[src/rtl/fullchip_pkg.sv]
// Shared definitions for the fullchip instruction sequencer.
//  - seq_state_e : sequencer phase encoding
//  - INST_*      : bit positions inside the 17-bit fullchip inst word
//  - phase_last  : terminal count (length - 1) of each phase
package fullchip_pkg;

  typedef enum logic [3:0] {
    S_IDLE,
    S_QWR,
    S_KWR,
    S_GAP,
    S_LOAD,
    S_EXEC,
    S_OFIFO,
    S_ACC,
    S_FDRAIN,
    S_DIV,
    S_DONE
  } seq_state_e;

  localparam int INST_W         = 17;
  localparam int INST_OFIFO_RD  = 16;
  localparam int INST_QK_ADD_HI = 15;
  localparam int INST_QK_ADD_LO = 12;
  localparam int INST_P_ADD_HI  = 11;
  localparam int INST_P_ADD_LO  = 8;
  localparam int INST_EXEC      = 7;
  localparam int INST_LOAD      = 6;
  localparam int INST_QMEM_RD   = 5;
  localparam int INST_QMEM_WR   = 4;
  localparam int INST_KMEM_RD   = 3;
  localparam int INST_KMEM_WR   = 2;
  localparam int INST_PMEM_RD   = 1;
  localparam int INST_PMEM_WR   = 0;

  localparam int CNT_W = 8;

  // Last counter value of a phase. For QWR/KWR the counter advances on
  // accepted beats only, so this is the index of the final beat.
  function automatic logic [CNT_W-1:0] phase_last(input seq_state_e s,
                                                  input int n_col,
                                                  input int n_q,
                                                  input int n_gap);
    int len;
    len = 1;
    case (s)
      S_QWR:            len = n_q;
      S_KWR:            len = n_col;
      S_GAP:            len = n_gap;
      S_LOAD:           len = n_col + 2;
      S_EXEC, S_OFIFO:  len = n_q;
      S_ACC, S_DIV:     len = n_q + 1;
      S_FDRAIN:         len = n_q + 2;
      default:          len = 1;
    endcase
    return CNT_W'(len - 1);
  endfunction

endpackage

[src/rtl/seq_phase_cnt.sv]
// Phase cycle counter for the instruction sequencer.
//  clk, reset (sync, active-low)
//  clr  : zero the count (phase entry), wins over en
//  en   : advance by one
//  last : terminal value of the current phase
//  cnt  : current count
//  tc   : cnt == last
module seq_phase_cnt #(
  parameter int W = 8
) (
  input  logic         clk,
  input  logic         reset,
  input  logic         clr,
  input  logic         en,
  input  logic [W-1:0] last,
  output logic [W-1:0] cnt,
  output logic         tc
);

  logic [W-1:0] cnt_q;
  logic [W-1:0] cnt_d;

  always_comb begin
    cnt_d = cnt_q;
    if (clr) begin
      cnt_d = '0;
    end else if (en) begin
      cnt_d = cnt_q + W'(1);
    end
  end

  always_ff @(posedge clk) begin
    if (!reset) begin
      cnt_q <= '0;
    end else begin
      cnt_q <= cnt_d;
    end
  end

  assign cnt = cnt_q;
  assign tc  = (cnt_q == last);

endmodule

[src/rtl/fullchip_inst_seq.sv]
// Hardware initiator for the fullchip inst bus. Accepts total_cycle Q vectors
// then col K vectors over a valid/ready stream and plays one attention pass:
// Qmem wr, Kmem wr, K load, execute, ofifo->pmem, pmem->sfp acc, sum-fifo
// drain, div.
//  clk, reset   : single clock, synchronous active-low reset
//  start        : pulse in IDLE begins a pass
//  in_data/in_valid/in_ready : Q/K vector stream (in_ready comb from state)
//  inst         : {ofifo_rd,qkmem_add,pmem_add,execute,load,qmem_rd,qmem_wr,
//                  kmem_rd,kmem_wr,pmem_rd,pmem_wr}
//  mem_in       : registered data of the last accepted beat
//  acc/div/fifo_ext_rd : sfp and sum fifo controls
//  busy         : high outside IDLE; done : one-cycle pulse leaving DONE
module fullchip_inst_seq
  import fullchip_pkg::*;
#(
  parameter int bw          = 8,
  parameter int pr          = 16,
  parameter int col         = 8,
  parameter int total_cycle = 8,
  parameter int gap         = 10
) (
  input  logic                clk,
  input  logic                reset,
  input  logic                start,
  input  logic [pr*bw-1:0]    in_data,
  input  logic                in_valid,
  output logic                in_ready,
  output logic [INST_W-1:0]   inst,
  output logic [pr*bw-1:0]    mem_in,
  output logic                acc,
  output logic                div,
  output logic                fifo_ext_rd,
  output logic                busy,
  output logic                done
);

  localparam logic [CNT_W-1:0] COL_C = CNT_W'(col);

  seq_state_e        state_q, state_d;
  seq_state_e        ret_q, ret_d;
  logic [INST_W-1:0] inst_q, inst_d;
  logic [pr*bw-1:0]  mem_in_q, mem_in_d;
  logic              acc_q, acc_d;
  logic              div_q, div_d;
  logic              fifo_ext_rd_q, fifo_ext_rd_d;
  logic              busy_q, busy_d;
  logic              done_q, done_d;

  logic [CNT_W-1:0]  cnt;
  logic [CNT_W-1:0]  cnt_last;
  logic              cnt_tc;
  logic              cnt_en;
  logic              cnt_clr;
  logic              beat;
  logic [3:0]        qk_add;
  logic [3:0]        p_add;
  logic [3:0]        hold_add;

  assign in_ready = (state_q == S_QWR) || (state_q == S_KWR);
  assign beat     = in_valid & in_ready;
  assign cnt_last = phase_last(state_q, col, total_cycle, gap);
  assign cnt_clr  = (state_d != state_q);

  // While stalled in QWR/KWR the address stays on the last written slot,
  // which is 0 before the first beat of the phase.
  assign hold_add = (cnt == '0) ? 4'd0 : 4'(cnt - CNT_W'(1));

  seq_phase_cnt #(
    .W (CNT_W)
  ) u_cnt (
    .clk   (clk),
    .reset (reset),
    .clr   (cnt_clr),
    .en    (cnt_en),
    .last  (cnt_last),
    .cnt   (cnt),
    .tc    (cnt_tc)
  );

  always_comb begin
    state_d       = state_q;
    ret_d         = ret_q;
    cnt_en        = 1'b1;
    inst_d        = '0;
    mem_in_d      = mem_in_q;
    acc_d         = 1'b0;
    div_d         = 1'b0;
    fifo_ext_rd_d = 1'b0;
    done_d        = 1'b0;
    qk_add        = 4'd0;
    p_add         = 4'd0;

    case (state_q)
      S_IDLE: begin
        cnt_en = 1'b0;
        if (start) begin
          state_d = S_QWR;
        end
      end

      S_QWR: begin
        cnt_en = beat;
        qk_add = hold_add;
        if (beat) begin
          inst_d[INST_QMEM_WR] = 1'b1;
          qk_add               = cnt[3:0];
          mem_in_d             = in_data;
          if (cnt_tc) begin
            state_d = S_KWR;
          end
        end
      end

      S_KWR: begin
        cnt_en = beat;
        qk_add = hold_add;
        if (beat) begin
          inst_d[INST_KMEM_WR] = 1'b1;
          qk_add               = cnt[3:0];
          mem_in_d             = in_data;
          if (cnt_tc) begin
            state_d = S_GAP;
            ret_d   = S_LOAD;
          end
        end
      end

      S_GAP: begin
        if (cnt_tc) begin
          state_d = ret_q;
        end
      end

      // load spans col+2 cycles; kmem reads run on cycles 1..col and the
      // address lags the cycle count by two, parking at 0 on the final cycle.
      S_LOAD: begin
        inst_d[INST_LOAD]    = 1'b1;
        inst_d[INST_KMEM_RD] = (cnt >= CNT_W'(1)) && (cnt <= COL_C);
        if ((cnt >= CNT_W'(2)) && (cnt <= COL_C)) begin
          qk_add = 4'(cnt - CNT_W'(2));
        end
        if (cnt_tc) begin
          state_d = S_GAP;
          ret_d   = S_EXEC;
        end
      end

      S_EXEC: begin
        inst_d[INST_EXEC]    = 1'b1;
        inst_d[INST_QMEM_RD] = 1'b1;
        qk_add               = cnt[3:0];
        if (cnt_tc) begin
          state_d = S_GAP;
          ret_d   = S_OFIFO;
        end
      end

      S_OFIFO: begin
        inst_d[INST_OFIFO_RD] = 1'b1;
        inst_d[INST_PMEM_WR]  = 1'b1;
        p_add                 = cnt[3:0];
        if (cnt_tc) begin
          state_d = S_GAP;
          ret_d   = S_ACC;
        end
      end

      // ACC and DIV run one cycle past total_cycle; the address wraps mod 16.
      S_ACC: begin
        acc_d                = 1'b1;
        inst_d[INST_PMEM_RD] = 1'b1;
        p_add                = cnt[3:0];
        if (cnt_tc) begin
          state_d = S_FDRAIN;
        end
      end

      S_FDRAIN: begin
        fifo_ext_rd_d = 1'b1;
        if (cnt_tc) begin
          state_d = S_DIV;
        end
      end

      S_DIV: begin
        div_d                = 1'b1;
        inst_d[INST_PMEM_RD] = 1'b1;
        p_add                = cnt[3:0];
        if (cnt_tc) begin
          state_d = S_DONE;
        end
      end

      S_DONE: begin
        done_d  = 1'b1;
        state_d = S_IDLE;
      end

      default: begin
        state_d = S_IDLE;
      end
    endcase

    inst_d[INST_QK_ADD_HI:INST_QK_ADD_LO] = qk_add;
    inst_d[INST_P_ADD_HI:INST_P_ADD_LO]   = p_add;
    // busy follows the state being entered so it is high for every non-IDLE
    // cycle, not one cycle late.
    busy_d = (state_d != S_IDLE);
  end

  always_ff @(posedge clk) begin
    if (!reset) begin
      state_q       <= S_IDLE;
      ret_q         <= S_IDLE;
      inst_q        <= '0;
      mem_in_q      <= '0;
      acc_q         <= 1'b0;
      div_q         <= 1'b0;
      fifo_ext_rd_q <= 1'b0;
      busy_q        <= 1'b0;
      done_q        <= 1'b0;
    end else begin
      state_q       <= state_d;
      ret_q         <= ret_d;
      inst_q        <= inst_d;
      mem_in_q      <= mem_in_d;
      acc_q         <= acc_d;
      div_q         <= div_d;
      fifo_ext_rd_q <= fifo_ext_rd_d;
      busy_q        <= busy_d;
      done_q        <= done_d;
    end
  end

  assign inst        = inst_q;
  assign mem_in      = mem_in_q;
  assign acc         = acc_q;
  assign div         = div_q;
  assign fifo_ext_rd = fifo_ext_rd_q;
  assign busy        = busy_q;
  assign done        = done_q;

endmodule

[config.mk]
export PLATFORM = asap7
export DESIGN_NAME = fullchip_inst_seq
export DESIGN_NICKNAME = d
export VERILOG_FILES = /design/src/rtl/fullchip_pkg.sv /design/src/rtl/seq_phase_cnt.sv /design/src/rtl/fullchip_inst_seq.sv
export SDC_FILE = /design/constraint.sdc
export NUM_CORES = 1
export LEC_CHECK = 0
export BUFFER_PORTS_ARGS = -buffer_cell BUFx2_ASAP7_75t_R
export CAP_MARGIN = 20
export CORE_ASPECT_RATIO = 1.4
export CORE_MARGIN = 0.75
export CORE_UTILIZATION = 34
export CORNER = TC
export DETAILED_ROUTE_END_ITERATION = 8
export SLEW_MARGIN = 20
export SYNTH_ARGS = -nofsm -noshare
export SYNTH_HDL_FRONTEND = slang
export SYNTH_SLANG_ARGS = --single-unit
[constraint.sdc]
# times in ps, capacitances in fF
create_clock -name clk -period 340 [get_ports clk]
set_clock_uncertainty 10 [all_clocks]
set_input_delay 85 -clock clk [delete_from_list [all_inputs] [get_ports clk]]
set_output_delay 85 -clock clk [all_outputs]
set_load 2 [all_outputs]
### Word level (Yosys, flattened, before mapping)

Memory sizes are Yosys's and may differ from the RTL's. A register that Yosys moved wholly into a read port is not among the register bits.
Cells that the tools add are included.
W data, S select, Z words.

| storage, ports and cells | value |
|---|---|
| memories | 1 |
| memory bits (read-only) | 48 |
| logic and storage cells | 90 |
| register bits after elaboration | 166 |

Memory list:

| memory | depth | width | read ports | clocked after memory_dff | wr ports | RTL line | source |
|---|---|---|---|---|---|---|---|
| (name not given) | 16 | 3 | 1 | 1 | 0 | fullchip_pkg.sv:46 | `case (s)` |

| operators by class | value |
|---|---|
| $add $sub $neg | 4 |
| $lt $le $gt $ge | 3 |
| reduce and logical (&&, ||, !) cells | 18 |
| bitwise operators | 2 |
| equal/unequal tests | 17 |
| multiplexer cells | 31 |

Operators by type and width:

| cell | number |
|---|---|
| $mux W4 | 18 |
| $pmux W4 S8 | 1 |
| $eq A4 B3 Y1 const B | 4 |
| $pmux W4 S4 | 1 |
| $eq A4 B4 Y1 const B | 3 |
| $pmux W4 S3 | 1 |
| $ne A2 B2 Y1 const B | 5 |
| $reduce_and A2 Y1 | 5 |
| $mux W1 | 9 |
| $add A8 B1 Y8 const B | 1 |
| $eq A4 B2 Y1 const B | 2 |
| $eq A8 B8 Y1 | 1 |
| $ge A8 B1 Y1 const B | 1 |
| $ge A8 B2 Y1 const B | 1 |
| $le A8 B4 Y1 const B | 1 |
| $logic_not A8 Y1 | 1 |
| $reduce_bool A4 Y1 | 2 |
| $sub A8 B2 Y8 const B | 1 |
| $reduce_and A6 Y1 | 1 |
| $reduce_or A2 Y1 | 3 |
| $reduce_or A3 Y1 | 2 |
| $eq A4 B1 Y1 const B | 1 |
| $logic_not A4 Y1 | 1 |
| $ne A4 B4 Y1 | 1 |
| other kinds (7) | 8 |

### Depth between registers and ports, before layout

Gate-level depths: netlist of run 1.

| depth | value |
|---|---|
| word-level depth | 7 |
| gate-level depth with buffers | 10 |

### Hierarchy

A second synthesis of run 1 with hierarchy kept.

| second synthesis, totals | value |
|---|---|
| cell total of the unflattened synthesis | 811 |
| area, all modules | 103.343 µm² |

Modules (own cells, without submodules):

| module | times used | cells each | area each (µm²) |
|---|---|---|---|
| fullchip_inst_seq | 1 | 759 | 96.578 |
| seq_phase_cnt | 1 | 52 | 6.765 |

### Least setup slack after synthesis of run 1

No wires, ideal clock.

| path | value |
|---|---|
| path type | input to register |
| from | input port in_valid |
| to | register u_cnt.cnt_q[7], in the netlist u_cnt.cnt[7] |
| data arrival time | 356.5 ps |
| setup time | 17.4 ps |
| cell stages on the path | 9 |
| path slack | -43.9 ps |
| buffers on the path | 1 |
| cells stage by stage | BUFx2 > INVx1 > MAJx2 > AO21x1 > OR2x2 > OR3x1 > OR4x1 > XOR2x2 > AND2x2 |

| between the ends | value |
|---|---|
| word-level cells in the longest chain between the ends | 5 |

Ends and longest elaborated chain:

| what | RTL line | source |
|---|---|---|
| start: declaration | fullchip_inst_seq.sv:26 | `input logic in_valid,` |
| $and A1 B1 Y1 * | fullchip_inst_seq.sv:60 | `assign beat = in_valid & in_ready;` |
| $mux W4 (on tied branches) | fullchip_inst_seq.sv:104, fullchip_inst_seq.sv:117 |  |
| $pmux W4 S8 | fullchip_inst_seq.sv:93 | `case (state_q)` |
| $ne A4 B4 Y1 | fullchip_inst_seq.sv:62 | `assign cnt_clr = (state_d != state_q);` |
| $reduce_or A2 Y1 (no line) | n/a |  |
| end signal: assignment | seq_phase_cnt.sv:36 | `cnt_q <= cnt_d;` |
| end: declaration | seq_phase_cnt.sv:20 | `logic [W-1:0] cnt_q;` |

Every way passes the cells marked *; elsewhere a longest branch is shown, timed or not.
A chain may end at the register's enable or synchronous reset.

### Worst setup path in the final report of run 1

| path | value |
|---|---|
| from | register u_cnt.cnt_q[3], in the netlist u_cnt.cnt[3] |
| to | register u_cnt.cnt_q[1], in the netlist u_cnt.cnt[1] |

| between the ends | value |
|---|---|
| word-level cells in the longest chain between the ends | 6 |

Ends and longest elaborated chain:

| what | RTL line | source |
|---|---|---|
| $eq A8 B8 Y1 * | seq_phase_cnt.sv:41 | `assign tc = (cnt_q == last);` |
| $mux W4 (on tied branches) | n/a |  |
| $mux W4 (on tied branches) | fullchip_inst_seq.sv:104, fullchip_inst_seq.sv:117 |  |
| $pmux W4 S8 * | fullchip_inst_seq.sv:93 |  |
| $ne A4 B4 Y1 * | fullchip_inst_seq.sv:62 |  |
| $reduce_or A2 Y1 (no line) * | n/a |  |

Marks and branches as above.

==> results list, run 1 <==
- In the global route stage, M3 resource usage came out at 17.9%.
- The core region is slightly below 300 sq um.
* Skew-Pair Late Insertion Delay: a little under 90 ps
- Gr usage total: 9.23%
* Total number of H-tree levels: 4
* Slew of the pin with the lowest slew margin: 263 ps
- CTS buffer count: 17
- Summing the areas of all fa, ha and maj instances in the mapped netlist gives 0.128% of the synthesized area.
* Area fraction in and, or, nand and nor cells after synthesis: 8.44%
- The number of global-route vias before repair is 7760.
- Type of destination of the critical path: flip-flop
- Buffers inserted to repair hold after CTS numbered 0.
- Share of layout cells above drive strength 1: between 50% and 60%
* Std-Cell Rows: 75
- Routability congestion estimate: 0.548
- Number of non-filler instances in the completed layout: 1266
- Class of the tightest hold or removal check: in -> reg
- Number of max-cap violations: 0
- The worst setup path is of the reg -> reg kind.
- CTS Sinks: roughly 170
* Critical path required time: 403 ps
- The global routing stage identified its most utilized layer as M2.
- Number of buffers added on ports: 282
* Sum of net half-perimeters after detailed placement: 1960 um
* Largest fanout on the critical path: 8
- Setup TNS: -233 ps
* Routed vias: 8414
- After layout, the worst path uses 108% of the clock period.
- Power per cell area: around 14000 mW/mm^2
- For this design the static power due to leakage is 134 nW.
- Async set-reset flop share out of synthesis: 0%
- Counting every instance in the synthesized netlist gives between 800 and 900.
* Chip Height: 22.1 um
- Kind of start point of the critical path: flip-flop
* Total of flip-flops plus latches after synthesis: about 170
* Area growth from synthesis to final layout: 31.1%
- Violated checks: setup timing
- The first global-routing pass estimated approximately 4100 um of wire.
- Parity-gate share of the synthesized area counting xor and xnor cells: 1.28%
* RSZ-0062 raised after global routing: true
* Number of iterations in the first detailed-routing pass: 4
- Sequential area share after synthesis: 47.1%
* Final nets: ~1200
* Max Transition Viols Final: 0
- DP Cell Count: 1225
- For this run, the share of the core covered by cells in the final layout is between 40% and 50%.
- The detailed router finished its first iteration with 225 violations.
- Top_reg_cell synth: DFFHQNx1
* Number of distinct library cells after synthesis: 35
* Syn_nets: about 940
* Final number of setup-violating endpoints: 13
- The hold violation total from the final report was 0.
* Min Tclk post-route: 366 ps
- Number of top-level design ports: 283
* Maximum number of pins on one net before global-route repair: 111
- After detailed routing, the number of remaining DRC violations is 0.
- Combinational family with the most area after synthesis: compound AO/OA/AOI/OAI gates
* Clock slew at reported path FFs: ~19 ps
- Total grt overflow: 0
- Routing usage on M2: 19.9%
- Die area: 358 sq um
* Antenna diode count: 0
- Setup slack on the critical path of the routed design comes to -26.3 ps.
* Run status: finished with violations
- Initial Utilization: 34.6%
* Relative slew slack: between 10% and 20%
* Compound-gate portion of the synthesized area: 30.7%
- For this run, the number of Yosys warnings is 1.
- Worst IR drop on VDD: 3870 uV
* Overall die width: ~16 um
- Mapped cell area: 103 sq um
- Global-route M4 utilization: ~3.6%
- Data arrives at the worst endpoint at 429 ps.
- The clock passes through at most 2 buffers.
- Synthesized area per cell: 0.127 sq um
* Overall routed net length: 2750 um
* Fmax achieved: 2.73 GHz
- After detailed routing, the number of vias per cell comes to 6.65.
- TritonCTS built the clock tree.
- Hold timing on the final database bottoms out at a slack of 12.8 ps.
- Clock Root Buffer: BUFx4
- Number of nets with antenna violations after detailed routing: 0
* Wirelength per Cell: 2.17 um
==> critical path, cell delays in order (launching register included) <==
cell      delay, ps
DFFHQNx1         61
XOR2x1           30
OR2x2            25
AOI221x1         32
BUFx6f           31
AND3x1           17
OR4x1            47
OAI21x1          16
AND4x2           49
AND3x2           31
==> what timing repair did <==
item	in CTS	in global routing
setup endpoints to repair	41	94
resized for setup	9	8
setup buffers	10	0
gates cloned	0	0
pin swaps	11	1
==> cell usage in the layout (no fill, tap or decap), drive strengths merged, types with 5 or more instances in the layout <==
cell / Yosys / final
OA21: 13 / 13
AO21: 142 / 142
BUF: 71 / 369
OR3: 6 / 6
AND2: 20 / 20
NAND2: 10 / 10
DFFHQN: 166 / 166
OR2: 8 / 8
INV: 165 / 176
AND4: 7 / 7
AND3: 20 / 20
AO32: 5 / 5
NOR2: 11 / 11
OA211: 130 / 130
==> state kept, by name, summed over array words and instances, names as in the netlist, named ones only <==
name,count
acc,1
busy,1
div,1
done,1
fifo_ext_rd,1
inst,15
mem_in,128
ret_q,3
state_q,4
u_cnt.cnt,8
==> power breakdown <==
group	total (mW)	switching (mW)	leakage, nW	internal (mW)
Combinational	0.625	0.301	89.2	0.324
Clock	0.530	0.240	7.95	0.290
Sequential	0.735	0.0223	37.0	0.713
==> synth_stat cells (2+ instances only) <==
cell / n / share of area (%)
DFFHQNx1: 166 / 47
INVx1: 165 / 7.0
AO21x1: 142 / 12
OA211x2: 130 / 15
BUFx2: 66 / 4.7
AND2x2: 20 / 1.7
AND3x1: 16 / 1.4
OA21x2: 13 / 1.3
NOR2x1: 11 / 0.94
NAND2x1: 10 / 0.85
OR2x2: 8 / 0.68
AND4x1: 6 / 0.60
OR3x1: 6 / 0.51
AO32x1: 5 / 0.57
AND3x2: 4 / 0.40
AND5x1: 4 / 0.45
OAI21x1: 4 / 0.45
OR4x1: 4 / 0.40
BUFx6f: 3 / 0.43
XNOR2x2: 3 / 0.47
XOR2x2: 3 / 0.47
AO221x1: 2 / 0.28
AOI21x1: 2 / 0.23
AOI221x1: 2 / 0.40
BUFx4f: 2 / 0.23
==> per-layer routing <==
| metal | wire length, um | part of all wire [%] | vias up |
|---|---|---|---|
| M1 | - | - | 3302 |
| M2 | 1010 | 37 | 4342 |
| M3 | 1270 | 46 | 591 |
| M4 | 285 | 10 | 177 |
| M5 | 183 | 6.6 | 2 |
| M6 | 0 | 0 | 0 |
| M7 | 0 | 0 | - |
==> worst paths after layout <==
path	from	end	slack, ps	depth (start not counted)
setup / recovery	u_cnt.cnt[3]$_SDFFE_PP0P_	u_cnt.cnt[1]$_SDFFE_PP0P_	-26	9
hold / removal	reset	fifo_ext_rd$_SDFF_PN0_	13	2
setup reg to reg	u_cnt.cnt[3]$_SDFFE_PP0P_	u_cnt.cnt[1]$_SDFFE_PP0P_	-26	9
hold reg to reg	u_cnt.cnt[6]$_SDFFE_PP0P_	u_cnt.cnt[6]$_SDFFE_PP0P_	65	2
==> cell type report <==
cell class / count / area (sq um)
Clock buffer: 21 / 4.43
Clock inverter: 11 / 1.05
Fill cell: 1571 / 163
Inverter: 165 / 7.23
Multi-Input combinational cell: 405 / 42.0
Sequential cell: 166 / 48.4
Tap cell: 150 / 4.37
Timing Repair Buffer: 348 / 27.3
==> kinds of logic after synthesis <==
logic type                 after synthesis
AOI/OAI and AO/OA                      304
adders and majority gates                1
buffers and inverters                  236
xor gates and xnor gates                 8
DFF                                    166
and+or+nand+nor                         92
==> metrics by stage <==
stage / worst slack (ps) / total power, mW / instance area [sq um]
2_1_floorplan: -26.5 / 1.19 / 103
3_3_place_gp: -25.0 / 1.36 / 128
3_5_place_dp: -27.9 / 1.36 / 128
4_1_cts: -24.0 / 1.90 / 134
5_1_grt: -36.0 / 1.95 / 135
6_report: -26.3 / 1.89 / 135
Power figures use the tool's default switching activity.
==> inputs of run 2 (changes only) <==
--- a/config.mk
+++ b/config.mk
@@ -5,7 +5,7 @@
 export SDC_FILE = /design/constraint.sdc
 export NUM_CORES = 1
 export LEC_CHECK = 0
-export BUFFER_PORTS_ARGS = -buffer_cell BUFx2_ASAP7_75t_R
+export BUFFER_PORTS_ARGS = -buffer_cell BUFx4_ASAP7_75t_R
 export CAP_MARGIN = 20
 export CORE_ASPECT_RATIO = 1.4
 export CORE_MARGIN = 0.75
==> run 2 against run 1 <==
The flow still finishes with violations (setup timing); core utilization up 2.8 points; worst hold slack improved by 13 ps; clock-buffer cell count increased by 7; via count fell by 1.1%; critical path depth decreased by 1; die area is the same; clock power grew 11%; routed wire length increased by 1.2%; cell area increased by 6.2%; sequential power barely moved; largest cell class unchanged.
==> results list, run 2 (synthesis gave the netlist of run 1 again) <==
- Run status: finished with violations
- Violated checks: setup timing
- The number of placed cells counting well taps was 1223 (-0.16%).
- The largest stage delay on the critical path was 59 ps (-2 ps).
* Area post-placement: 136 sq um (+6.3%)
- The critical path goes through XOR2x1, OR2x2, AO221x1, OA211x2, OR4x1, OAI21x1, AND4x2, AND3x2.
* Flip-flop count of the largest register, all copies and words added: 128 (unchanged)
- Number of iterations in the first detailed-routing pass: 4 (unchanged)
- The area of the die came to 358 sq um (unchanged).
- The critical path in this run is classified as reg -> reg.
- Number of violations reported at the end of detailed-routing iteration 0: 174 (-23%)
- Global-route wire length before repair: 4200 um (+1.4%)
* Largest fanout on the critical path: 8 (unchanged)
- The sequential group share of total power is 37.0% (-1.9 points).
- The count of input and output buffers was 282 (unchanged).
- Maximum number of pins on one net before global-route repair: 101 (-9.0%)
* Kind of cell adding the most delay to the critical path: simple AND/OR/NAND/NOR gates
- Crit share post-route: 107% (-1.1 points)
- The power per unit of standard cell area was 13900 mW/mm^2 (-0.92%).
- Number of max-cap violations: 0 (unchanged)
- PnR worst setup slack: -22.5 ps (+3.72 ps)
- Number of buffers on the longest clock path: 2 (unchanged)
- The total congestion overflow after global routing was 0 (unchanged).
- The clock transition time at the flip-flop clock pins of the worst setup and hold paths came to 18 ps (about the same).
* Clk network pwr share: 29.5% (+1.4 points)
- TritonCTS built the clock tree.
* Overall routed net length: 2790 um (+1.2%)
- The final period demand of the worst path was 363 ps (-3.72 ps).
- STA classifies the critical path endpoint as a flip-flop.
* Crit-path slowest cell: DFFHQNx1
- The number of cells in the finished layout apart from fillers was 1260 (-0.47%).
- Max Transition Viols Final: 0 (unchanged)
- The final-report setup violation count was 11 (-2).
- The total inserted antenna cells came to 0 (unchanged).
- Wirelength per Cell: 2.21 um (+1.7%)
- The slew at the pin closest to its max-slew limit came to 240 ps (-23.0 ps).
- Overall die width: 16.2 um (unchanged)
* Final-report hold violation count: 0 (unchanged)
- Kind of start point of the critical path: flip-flop
* Number of top-level design ports: 283 (unchanged)
- Data arrival time of the worst path: 425 ps (-4 ps)
- Number of global-route vias before repair: 7659 (-1.3%)
* Hold buffer count at cts: 0 (unchanged)
- Skew-Pair Late Insertion Delay: 86 ps (-2 ps)
- Worst IR drop on VDD: 3320 uV (-14%)
- The overall routing resource usage came to 9.39% (+0.16 points).
- The standard cell core area came to 297 sq um (unchanged).
- Switching power: 537 uW (-4.7%)
- Final instance area: 143 sq um (+6.2%)
* Combinational fraction of design power: 33.5% (+0.5 points)
- The total number of nets in the final design came to 1231 (-0.32%).
- Most common cell after layout, fill and taps aside: BUFx4
- The average vias per placed instance came to 6.60 (-0.66%).
* CTS buffer count: 17 (unchanged)
- The remaining antenna violation count after routing was 0 (unchanged).
* Total number of H-tree levels: 4 (unchanged)
- The switching part of the total is 27.0% (-2.8 points).
* Count of unresolved DRC violations after routing: 0 (unchanged)
* RSZ-0062 raised after global routing: true
* Routed vias: 8319 (-1.1%)
* Routability congestion estimate: 0.542 (-1.1%)
- Area growth from synthesis to final layout: 39.2%
- Clock Root Buffer: BUFx4
- The library cells used most frequently in the layout, excluding fill and tap cells, are BUFx4 (282), DFFHQNx1 (166), INVx1 (164), AO21x1 (141), OA211x2 (130).
- Std-Cell Rows: 75 (unchanged)
- The min-delay analysis places its worst path in the category in -> reg.
- The height of the die is 22.1 um (unchanged).
- The leakage component of the power came to 153 nW (+14%).
- Initial Utilization: 34.6% (unchanged)
- The number of clock sinks seen by CTS is 166 (unchanged).
* Fmax achieved: 2.76 GHz (+1.0%)
- The share of cells above drive strength 1 is 50.6% (-0.36 points).
- Critical path required time: 402 ps (about the same)
- Sum of net half-perimeters after detailed placement: 2010 um (+2.6%)
* Power Internal: 1.45 mW (+9.5%)
- Fill cell total of the finished layout: 1528 (-2.7%)
- The sum of buffers and inverters on the critical path was 0 (-1).
* Relative slew slack: 25.1% (+7.2 points)
run 2: changes by cell type in the layout (fill, tap and decap cells not counted), moves of 2 or more:
cell / delta
BUFx4f: +3
BUFx3: -5
INVx6: -5
INVx3: -3
BUFx4: +281
BUFx24: +2
BUFx2: -278
run 2: path summary, 6_finish.rpt:
path	startpoint	end	slack, ps	cells past startpoint
setup / recovery	u_cnt.cnt[3]$_SDFFE_PP0P_	u_cnt.cnt[1]$_SDFFE_PP0P_	-23	8
hold / removal	in_data[126]	mem_in[126]$_SDFFE_PN0P_	26	2
setup reg to reg	u_cnt.cnt[3]$_SDFFE_PP0P_	u_cnt.cnt[1]$_SDFFE_PP0P_	-23	8
hold reg to reg	ret_q[2]$_SDFFE_PN0P_	ret_q[2]$_SDFFE_PN0P_	67	2
run 2: metrics by stage:
stage | setup WS [ps] | TNS, ps | hold slack [ps] | utilization (%) | power [mW]
after floorplan | -26.5 | -226 | 58.7 | - | 1.19
after global placement | -23.9 | -182 | 66.1 | 45.7 | 1.41
after detailed placement | -21.5 | -172 | 64.2 | 45.7 | 1.41
after CTS | -21.6 | -170 | 22.5 | 48.0 | 2.00
after global routing | -32.3 | -294 | 17.9 | 48.1 | 2.05
final | -22.5 | -180 | 26.3 | 48.1 | 1.99
run 2: power by group through the flow:
| stage | logic (mW) | clock network [mW] | registers [mW] |
|---|---|---|---|
| floorplan | 0.436 | 0 | 0.754 |
| global placement | 0.658 | 0 | 0.757 |
| detailed placement | 0.657 | 0 | 0.757 |
| CTS | 0.666 | 0.598 | 0.736 |
| global route | 0.697 | 0.613 | 0.738 |
| finish | 0.666 | 0.588 | 0.736 |
run 2: cell type report:
cell class              instances  area, sq um  area share [%]
clock buffers                  28         6.02            4.21
clock inverters                 2        0.146           0.102
inverters                     165         7.23            5.05
multi-input cells             405         42.0            29.4
flip-flops and latches        166         48.4            33.8
well taps                     150         4.37            3.06
repair buffers                344         34.9            24.4
run 2: worst reg2reg max path, stage by stage (launching register included):
cell,delay (ps)
DFFHQNx1,59
XOR2x1,33
OR2x2,28
AO221x1,35
OA211x2,39
OR4x1,46
OAI21x1,16
AND4x2,49
AND3x2,33
run 2: routing by layer:
layer	up-vias	wire length, um	global-route usage [%]
M1	3293	-	-
M2	4325	1030	20.0
M3	519	1280	18.0
M4	180	279	3.66
M5	2	199	4.55
M6	0	0	0
M7	-	0	0
run 2: what timing repair did:
item                       4_1_cts  5_1_grt
resized for setup                6        3
setup buffers                    6        2
pin swaps                        8        6
setup endpoints to repair       12       12
==> inputs of run 3 (changes only) <==
--- a/config.mk
+++ b/config.mk
@@ -11,8 +11,11 @@
 export CORE_MARGIN = 0.75
 export CORE_UTILIZATION = 34
 export CORNER = TC
+export CTS_CLUSTER_DIAMETER = 50
 export DETAILED_ROUTE_END_ITERATION = 8
 export SLEW_MARGIN = 20
 export SYNTH_ARGS = -nofsm -noshare
 export SYNTH_HDL_FRONTEND = slang
+export SYNTH_HIERARCHICAL = 1
+export SYNTH_MINIMUM_KEEP_SIZE = 0
 export SYNTH_SLANG_ARGS = --single-unit
==> run 3 against run 2 <==
The flow still finishes with violations (setup timing); critical endpoint is now u_cnt/cnt[0]$_SDFFE_PP0P_; critical path depth is 7 higher; combinational power is 41% lower; synthesized area is 0.52% higher.
==> results list, run 3 <==
* Run status: finished with violations
- The checks that failed: setup timing.
- Type of destination of the critical path: flip-flop
- The vias after detailed routing is 8231 (-1.1%).
- The wire length of the first global-routing pass is 4210 um (+0.36%).
* Synthesized area per cell: 0.127 sq um (about the same)
- The total number of placement rows came to 76 (+1.3%).
- The fraction of synthesis flops using an asynchronous set or reset pin is 0% (unchanged).
- The post-layout worst setup margin is -146 ps (-124 ps).
- Clock slew at reported path FFs: 16 ps (about the same)
* Area post-placement: 137 sq um (+0.86%)
- In this run the most critical hold path is launched from reset.
- Routability congestion estimate: 0.566 (+4.4%)
* Sum of net half-perimeters after detailed placement: 1960 um (-2.4%)
* Top sig layer: M5
- Critical path required time: 405 ps (+3 ps)
- Slew of the pin with the lowest slew margin: 230 ps (-9.33 ps)
- Core box area: 301 sq um (+1.3%)
* Number of max-cap violations: 0 (unchanged)
* Number of top-level design ports: 283 (unchanged)
* CTS buffer count: 17 (unchanged)
- Overall die width: 16.2 um (+0.23%)
- Fill cell total of the finished layout: 1568 (+2.6%)
- Fmax achieved: 2.06 GHz (-25%)
- Number of violations reported at the end of detailed-routing iteration 0: 205 (+18%)
- The total M4 wirelength after detailed routing is 219 um (-22%).
* Power per cell area: 11100 mW/mm^2 (-20%)
- The number of search-and-repair iterations in the first detailed-routing pass is 4 (unchanged).
- In the post-synthesis netlist, the biggest area contributors are DFFHQNx1 (47%), OA211x2 (15%), AO21x1 (12%), INVx1 (7.2%), BUFx2 (3.6%).
* Total grt overflow: 0 (unchanged)
- The tightest min-delay check is of the in -> reg type.
- Number of buffers added on ports: 282 (unchanged)
- Syn_nets: 943 (+0.43%)
- The slack of the worst reg-to-reg path is -146 ps (-124 ps).
- Total of flip-flops plus latches after synthesis: 166 (unchanged)
- Hold Path Depth: 2 (unchanged)
- Number of buffers on the longest clock path: 2 (unchanged)
* Most common cell after layout, fill and taps aside: BUFx4
* Antenna diode count: 0 (unchanged)
- The post-route standard cell area excluding fillers is 147 sq um (+2.8%).
- The post-detailed-route DRC marker count came to 0 (unchanged).
- Die area: 359 sq um (+0.48%)
- The count of mapped cells out of synthesis came to 811 (+0.50%).
- Initial Utilization: 34.3% (-0.28 points)
- Final number of setup-violating endpoints: 19 (+8)
- Chip Height: 22.1 um (+0.24%)
- Gr usage total: 9.39% (about the same)
* Number of nets with antenna violations after detailed routing: 0 (unchanged)
* Clock tree from TritonCTS: built
- The cell depth of the worst flop-to-flop path came to 15 (+7).
* Path type of the worst setup path: reg -> reg
* Number of global-route vias before repair: 7891 (+3.0%)
- Final-report hold violation count: 0 (unchanged)
- Syn. warnings: 33 (+32)
* Overall routed net length: 2810 um (+0.68%)
* Final nets: 1245 (+1.1%)
- Top_reg_cell synth: DFFHQNx1
- Sequential area share after synthesis: 46.8% (-0.25 points)
- Ranked by instance count, the synthesized netlist is headed by INVx1 (169), DFFHQNx1 (166), AO21x1 (141).
- The synthesized cell area is 103 sq um (+0.52%).
- The post-route M2 wirelength is 981 um (-4.8%).
* Crit share post-route: 143% (+36 points)
* Final core utilization: 48.8% (+0.70 points)
* Number of distinct library cells after synthesis: 33 (-5.7%)
- Min Tclk post-route: 486 ps (+124 ps)
- The total count of max-transition violations in the final report was 0 (unchanged).
- Clock Root Buffer: BUFx4
* Maximum number of pins on one net before global-route repair: 110 (+8.9%)
- The routed length on M3 came to 1400 um (+9.8%).
- The average vias per placed instance is 6.45 (-2.4%).
- Setup repair after global routing could not meet its margin everywhere.
- Top cell type's share of synthesized area: 46.8% (-0.25 points)
* Area growth from synthesis to final layout: 42.4%
- DFFHQNx1 takes more of the synthesized area than any other cell.
* Share of layout cells above drive strength 1: 51.8% (+1.2 points)
* Hold buffer count at cts: 0 (unchanged)
- Relative slew slack: 28.0% (+2.9 points)
- Hold path endpoint: ret_q[1]$_SDFFE_PN0P_
- Leakage component of the power: 163 nW (+6.6%)
- The top cell types in the final layout, fill and taps aside, are BUFx4 (282), INVx1 (168), DFFHQNx1 (165), AO21x1 (141), OA211x2 (132).
- The depth of the CTS H-tree was 4 (unchanged).
* CTS Sinks: 166 (unchanged)
- The worst vdd rail ir drop was 4090 uV (+23%).
* Largest fanout on the critical path: 7 (-1)
* Flip-flop count of the largest register, all copies and words added: 128 (unchanged)
- Data arrival time of the worst path: 551 ps (+127 ps)
- Wirelength per Cell: 2.20 um (-0.66%)
- End of the worst register-to-register path: u_cnt/cnt[0]$_SDFFE_PP0P_
- The worst setup path is launched from a flip-flop.
- Skew-Pair Late Insertion Delay: 86 ps (about the same)
- INVx1 is the most common cell in the netlist.
## run 3: cell count changes after synthesis, sizes merged, moves of 3 or more
cell	before	now
NOR2	11	3
INV	165	172
OR2	8	3
XOR2	4	9
OA21	13	16
OR3	6	9
## run 3: kinds of logic after synthesis
| group | synth area share, % |
|---|---|
| and+or+nand+nor | 7.80 |
| AOI/OAI and AO/OA | 30.1 |
| buffers and inverters | 12.8 |
| xor gates and xnor gates | 2.36 |
| adders and majority gates | 0.127 |
| DFF | 46.8 |
## run 3: worst max path at each step
stage	cells after the start	slack, ps	endpoint
after floorplan	15	-164	u_cnt/cnt[0]$_SDFFE_PP0P_
after global placement	15	-144	u_cnt/cnt[0]$_SDFFE_PP0P_
after detailed placement	15	-146	u_cnt/cnt[0]$_SDFFE_PP0P_
after CTS	15	-143	u_cnt/cnt[0]$_SDFFE_PP0P_
after global routing	15	-160	u_cnt/cnt[0]$_SDFFE_PP0P_
final	15	-146	u_cnt/cnt[0]$_SDFFE_PP0P_
## run 3: cell type report
type / count / area, sq um / share of cell area, %
inverter: 172 / 7.61 / 5.17
multi-input combinational: 402 / 42.3 / 28.7
clock buffer: 29 / 5.90 / 4.01
sequential: 166 / 48.4 / 32.9
tap: 152 / 4.43 / 3.01
clock inverter: 2 / 0.146 / 0.0991
timing repair buffer: 354 / 38.4 / 26.1
## run 3: where the power goes
| group | internal, mW | switching (mW) | total, mW | leakage [nW] |
|---|---|---|---|---|
| clock network | 0.359 | 0.218 | 0.577 | 8.94 |
| logic | 0.235 | 0.160 | 0.396 | 118 |
| registers | 0.643 | 0.0114 | 0.654 | 37.0 |
| total | 1.24 | 0.390 | 1.63 | 163 |
## run 3: repair_timing
action / CTS / global route
gates cloned: 0 / 5
setup endpoints to repair: 19 / 124
endpoints found under the hold margin: 0 / 0
setup buffers: 7 / 9
pin swaps: 6 / 8
resized for setup: 14 / 14
## run 3: critical path, stage by stage, from the launching register on
cell      delay (ps)
DFFHQNx1          54
BUFx3             24
XNOR2x2           35
XOR2x2            32
AND4x1            33
AND5x2            40
AND3x1            28
AND4x1            33
AO21x1            21
AO211x2           25
XNOR2x2           35
OR3x1             26
INVx1             10
AND2x4            23
OA21x2            23
OA21x2            21
## run 3: stage by stage
step	cells	hold slack [ps]	setup TNS [ps]	worst slack, ps	total power [mW]
after detailed placement	1228	63.0	-4574	-146	1.04
final	1277	18.8	-1742	-146	1.63
after CTS	1264	13.1	-1681	-143	1.62
after floorplan	811	61.0	-1682	-164	0.903
after global placement	1228	63.3	-4717	-144	1.04
after global routing	1277	10.3	-1965	-160	1.67
## run 3: metal layers
| layer | track usage [%] | vias up |
|---|---|---|
| M1 | - | 3321 |
| M2 | 18.5 | 4272 |
| M3 | 19.3 | 455 |
| M4 | 3.35 | 183 |
| M5 | 4.85 | 0 |
| M6 | 0 | 0 |
| M7 | 0 | - |
